<file path="src/rtl/ballot_collector.sv">
// Four-voter ballot front end: sync, debounce, timed window, ballot emit.
// Define BALLOT_EARLY_CLOSE_EN to close the window as soon as all four lock.
module ballot_collector #(
    parameter int DEB_CYCLES    = 4,
    parameter int WINDOW_CYCLES = 64
) (
    input  logic       clk,
    input  logic       rst_n,
    input  logic       start,
    input  logic [3:0] vote_in,
    output logic [3:0] I,
    output logic       ballot_valid,
    output logic       busy,
    output logic [3:0] locked
);

    localparam int CW = $clog2(DEB_CYCLES + 1);
    localparam int WW = $clog2(WINDOW_CYCLES);

    localparam logic [CW-1:0] DEB_MAX  = CW'(DEB_CYCLES);
    localparam logic [WW-1:0] WIN_LAST = WW'(WINDOW_CYCLES - 1);

    typedef enum logic [1:0] {
        IDLE,
        OPEN,
        EMIT,
        DONE
    } state_t;

    state_t state;
    state_t state_nx;

    logic [3:0]    sync1;
    logic [3:0]    sync2;
    logic [CW-1:0] cnt [4];
    logic [WW-1:0] win;
    logic [3:0]    lock_hit;
    logic [3:0]    locked_nx;
    logic          open_entry;
    logic          emit_entry;

    always_ff @(posedge clk) begin
        if (!rst_n) begin
            sync1 <= '0;
            sync2 <= '0;
        end else begin
            sync1 <= vote_in;
            sync2 <= sync1;
        end
    end

    // Counters keep running outside OPEN; only the lock update is gated.
    always_ff @(posedge clk) begin
        for (int i = 0; i < 4; i++) begin
            if (!rst_n || open_entry || !sync2[i]) begin
                cnt[i] <= '0;
            end else if (cnt[i] != DEB_MAX) begin
                cnt[i] <= cnt[i] + 1'b1;
            end
        end
    end

    always_comb begin
        lock_hit = '0;
        for (int i = 0; i < 4; i++) begin
            lock_hit[i] = (cnt[i] == DEB_MAX);
        end
    end

    always_comb begin
        locked_nx = locked;
        if (open_entry) begin
            locked_nx = '0;
        end else if (state == OPEN) begin
            locked_nx = locked | lock_hit;
        end
    end

    always_comb begin
        state_nx   = state;
        open_entry = 1'b0;
        unique case (state)
            IDLE: begin
                if (start) begin
                    state_nx   = OPEN;
                    open_entry = 1'b1;
                end
            end
            OPEN: begin
                if (win == WIN_LAST) begin
                    state_nx = EMIT;
                end
`ifdef BALLOT_EARLY_CLOSE_EN
                else if (locked == 4'b1111) begin
                    state_nx = EMIT;
                end
`endif
            end
            EMIT: begin
                state_nx = DONE;
            end
            DONE: begin
                if (start) begin
                    state_nx   = OPEN;
                    open_entry = 1'b1;
                end
            end
            default: begin
                state_nx = IDLE;
            end
        endcase
    end

    assign emit_entry = (state == OPEN) && (state_nx == EMIT);

    always_ff @(posedge clk) begin
        if (!rst_n) begin
            state <= IDLE;
        end else begin
            state <= state_nx;
        end
    end

    always_ff @(posedge clk) begin
        if (!rst_n || open_entry) begin
            win <= '0;
        end else if (state == OPEN && win != WIN_LAST) begin
            win <= win + 1'b1;
        end
    end

    always_ff @(posedge clk) begin
        if (!rst_n) begin
            locked <= '0;
        end else begin
            locked <= locked_nx;
        end
    end

    // Ballot sees a lock that completes on the closing edge itself.
    always_ff @(posedge clk) begin
        if (!rst_n) begin
            I <= '0;
        end else if (emit_entry) begin
            I <= locked_nx;
        end
    end

    assign ballot_valid = (state == EMIT);
    assign busy         = (state == OPEN) || (state == EMIT);

endmodule

</file>
<file path="config.mk">
export PLATFORM = asap7
export DESIGN_NAME = ballot_collector
export DESIGN_NICKNAME = d
export VERILOG_FILES = /design/src/rtl/ballot_collector.sv
export SDC_FILE = /design/constraint.sdc
export NUM_CORES = 1
export LEC_CHECK = 0
export ABC_AREA = 0
export BUFFER_PORTS_ARGS = -buffer_cell BUFx4_ASAP7_75t_R
export CELL_PAD_IN_SITES_DETAIL_PLACEMENT = 0
export CELL_PAD_IN_SITES_GLOBAL_PLACEMENT = 1
export CORE_ASPECT_RATIO = 0.5
export CORE_MARGIN = 0.75
export CORE_UTILIZATION = 36
export CORNER = WC
export CTS_BUF_LIST = BUFx8_ASAP7_75t_R
export DETAILED_ROUTE_END_ITERATION = 10
export GPL_TIMING_DRIVEN = 0
export PLACE_DENSITY = 0.73
export REMOVE_ABC_BUFFERS = 1
export SLEW_MARGIN = 20
export SYNTH_ARGS = -nofsm -noshare
export SYNTH_HDL_FRONTEND = slang
export SYNTH_SLANG_ARGS = --single-unit
export TNS_END_PERCENT = 5
</file>
<file path="constraint.sdc">
# times in ps, capacitances in fF
create_clock -name clk -period 931 [get_ports clk]
set_input_delay 46.55 -clock clk [delete_from_list [all_inputs] [get_ports clk]]
set_output_delay 46.55 -clock clk [all_outputs]
set_load 0.5 [all_outputs]
</file>
==> flow_summary.json <==
{
  "synth.yosys.seq_area_share": 0.4871,
  "hpwlAfterDp_um": 215.2,
  "tns_ps": 0,
  "critical_path_peak_fanout": 9,
  "worst_ep_required_time_ps": 979,
  "finalWorstPathRequiredPeriod_ps": 407.5,
  "grt_first_pass_wirelength_um": 545,
  "max_cap_violations": 0,
  "cts-buffers-inserted": 5,
  "clock_sinks": 36,
  "stdcell_area_um2": 24.55,
  "worstHoldPathCells": 2,
  "nets": 177,
  "status": "complete, no violations",
  "worstMarginPinSlew_ps": 125.6,
  "vias": 1275,
  "critical_path.endpoint_type": "flip-flop",
  "grt_max_degree": 17,
  "crit-reg2reg-launch": "win[4]$_SDFFE_PP0P_",
  "regArea_um2": 10.50,
  "m4_wirelength_um": 16,
  "postLayoutCoreUtil": 0.4168,
  "clock_tree_from_tritoncts": "done",
  "synth-async-reset-ratio": 0,
  "worst-r2r-setup-slack_ps": 524,
  "clock-skew-final_ps": 2.965,
  "clock_tree.buffer_depth": 2,
  "setup_violations": 0,
  "ios": 17,
  "worstSetupStartpoint": "win[4]$_SDFFE_PP0P_",
  "avgRoutedWirePerCell_um": 1.490,
  "gr-total-overflow": 0,
  "yosys.area.top_type": "DFFHQNx1",
  "flow.area_growth_from_synthesis_pct": 13.94,
  "synth.yosys.warnings": 1,
  "vias_per_cell": 6.071,
  "worstHoldPathType": "in -> reg",
  "cts.root.buffer_cell": "BUFx8",
  "place.gp.congestion": 0.5255,
  "gr-max-usage-layer": "M2",
  "syn_area_um2": 21.55,
  "dieWidth_um": 12.44,
  "worst_setup_path_start_kind": "flip-flop",
  "grt_overall_usage": 0.05116,
  "antenna_cells_inserted": 0,
  "cts.reportedPaths.clkPinSlew_ps": 22,
  "p_leak_nw": 326.0,
  "synthDistinctLibCells": 23,
  "mostFrequentLayoutCells": "DFFHQNx1, INVx1, BUFx4, AND2x2, AND3x1",
  "synth_register_bits": 36,
  "ir_drop_uv": 1162,
  "use_m3": 0.09861,
  "antenna_left": 0,
  "m3_wirelength_um": 150,
  "final_common_cell": "DFFHQNx1",
  "cts-htree-levels": 2,
  "post_cts.resized_instances": 0,
  "floorplan.core_area_um2": 58.90,
  "clkLatencyLatePin_ps": 67,
  "finalMaxSlewViolations": 0,
  "synth.area.top_cells": "DFFHQNx1, AND2x2, AND3x1",
  "layout-drive-gt1-share": 0.3059,
  "first_pass_iters": 4,
  "rsz0062_at_grt": "false",
  "floorplan.die.height_um": 6.971,
  "power_per_cell_area_nw_per_um2": 2948,
  "final_min_period_over_clock_period": 0.4377,
  "final_hold_viol_count": 0,
  "fill_cells": 299,
  "max_slew_margin_vs_limit": 0.6076,
  "vias_in_the_first_global_route": 1297,
  "placed_cell_area_um2": 23.33,
  "residual_drc_count": 0,
  "fmax_mhz": 2454,
  "type_of_the_setup_path_with_the_least_slack": "reg -> reg",
  "drt-m2-wl_um": 130,
  "cts_hold_buffers": 0,
  "yosysTopAreaCellShare": 0.4871,
  "endpoint": "I[2]$_SDFFE_PN0P_",
  "syn_area_per_cell_um2": 0.1381,
  "initial_cell_density_of_the_core": 0.3658,
  "post-cts-setup-buffer-count": 0,
  "cp.arrival_ps": 455,
  "synth_top_flop_cell": "DFFHQNx1",
  "r2r-end": "I[2]$_SDFFE_PN0P_",
  "initialDrtViolationCount": 29,
  "grt_m4_use": 0.02115,
  "syn_inst": 156,
  "multi_input_gate_area_in_the_final_layout_um2": 9.069,
  "fp-row-count": 20,
  "numPortBuffers": 16,
  "postRouteWirelength_um": 313,
  "grt.m2_usage": 0.1028,
  "worst_r2r_path_depth": 4,
  "dieArea_um2": 86.73
}
[critical path: stages (launching register included)]
cell      delay [ps]
DFFHQNx1         105
OR5x1             99
OR4x1            108
NAND2x1           31
OA211x2           43
[power breakdown]
| group | internal [mW] | leakage [nW] | switching [mW] |
|---|---|---|---|
| combinational | 0.00154 | 210 | 0.00163 |
| clock | 0.0199 | 23.1 | 0.0117 |
| sequential | 0.0367 | 93.4 | 0.000568 |
| total | 0.0581 | 326 | 0.0139 |
[state kept, by name, indices dropped and copies added, names as in the netlist]
signal,cells
cnt,12
sync1,4
sync2,4
locked,4
state,2
win,6
I,4
[cell usage after synthesis, drive strengths merged (2+ instances only)]
cell type,n
NAND2,8
AND2,12
DFFHQN,36
AND4,7
NOR2,7
INV,22
OA21,2
AO21,5
OR4,4
BUF,9
OA211,6
OAI21,7
AND3,11
OR3,8
AOI21,2
XOR2,5
[cells by family (layout without fill, tap and decap cells)]
logic type,Yosys count,in the layout,synth area share
DFF,36,36,0.4871
AOI/OAI and AO/OA,23,23,0.1191
buffers and inverters,31,45,0.09202
and+or+nand+nor,60,60,0.2571
xor gates and xnor gates,6,6,0.04465
[stage by stage]
stage / power, mW / setup WS, ps / hold WS, ps / cells
floorplan: 0.04069 / 549.9 / 49.41 / 147
global placement: 0.04193 / 524.2 / 72.33 / 203
detailed placement: 0.04194 / 519.6 / 72.89 / 203
CTS: 0.07282 / 522.1 / 21.33 / 210
global route: 0.07458 / 507.3 / 18.86 / 210
finish: 0.07239 / 523.5 / 21.88 / 210
[worst min path at each step]
stage                         from             endpoint
6_report                vote_in[1]  sync1[1]$_SDFF_PN0_
5_1_grt                 vote_in[0]  sync1[0]$_SDFF_PN0_
4_1_cts                 vote_in[1]  sync1[1]$_SDFF_PN0_
3_5_place_dp   sync1[3]$_SDFF_PN0_  sync2[3]$_SDFF_PN0_
3_3_place_gp   sync1[3]$_SDFF_PN0_  sync2[3]$_SDFF_PN0_
2_1_floorplan                rst_n  state[0]$_SDFF_PN0_
[layer usage]
layer / share of wire / up-vias
M7: 0 / -
M6: 0 / 0
M5: 0.048 / 0
M4: 0.051 / 22
M3: 0.48 / 47
M2: 0.42 / 668
M1: - / 538
[final cells by class]
class | instances | area share
tap | 40 | 0.04751
timing repair buffer | 16 | 0.06651
sequential | 36 | 0.4276
inverter | 22 | 0.03919
clock buffer | 7 | 0.04988
multi-input combinational | 89 | 0.3694
(Power assumes the default switching activity.)
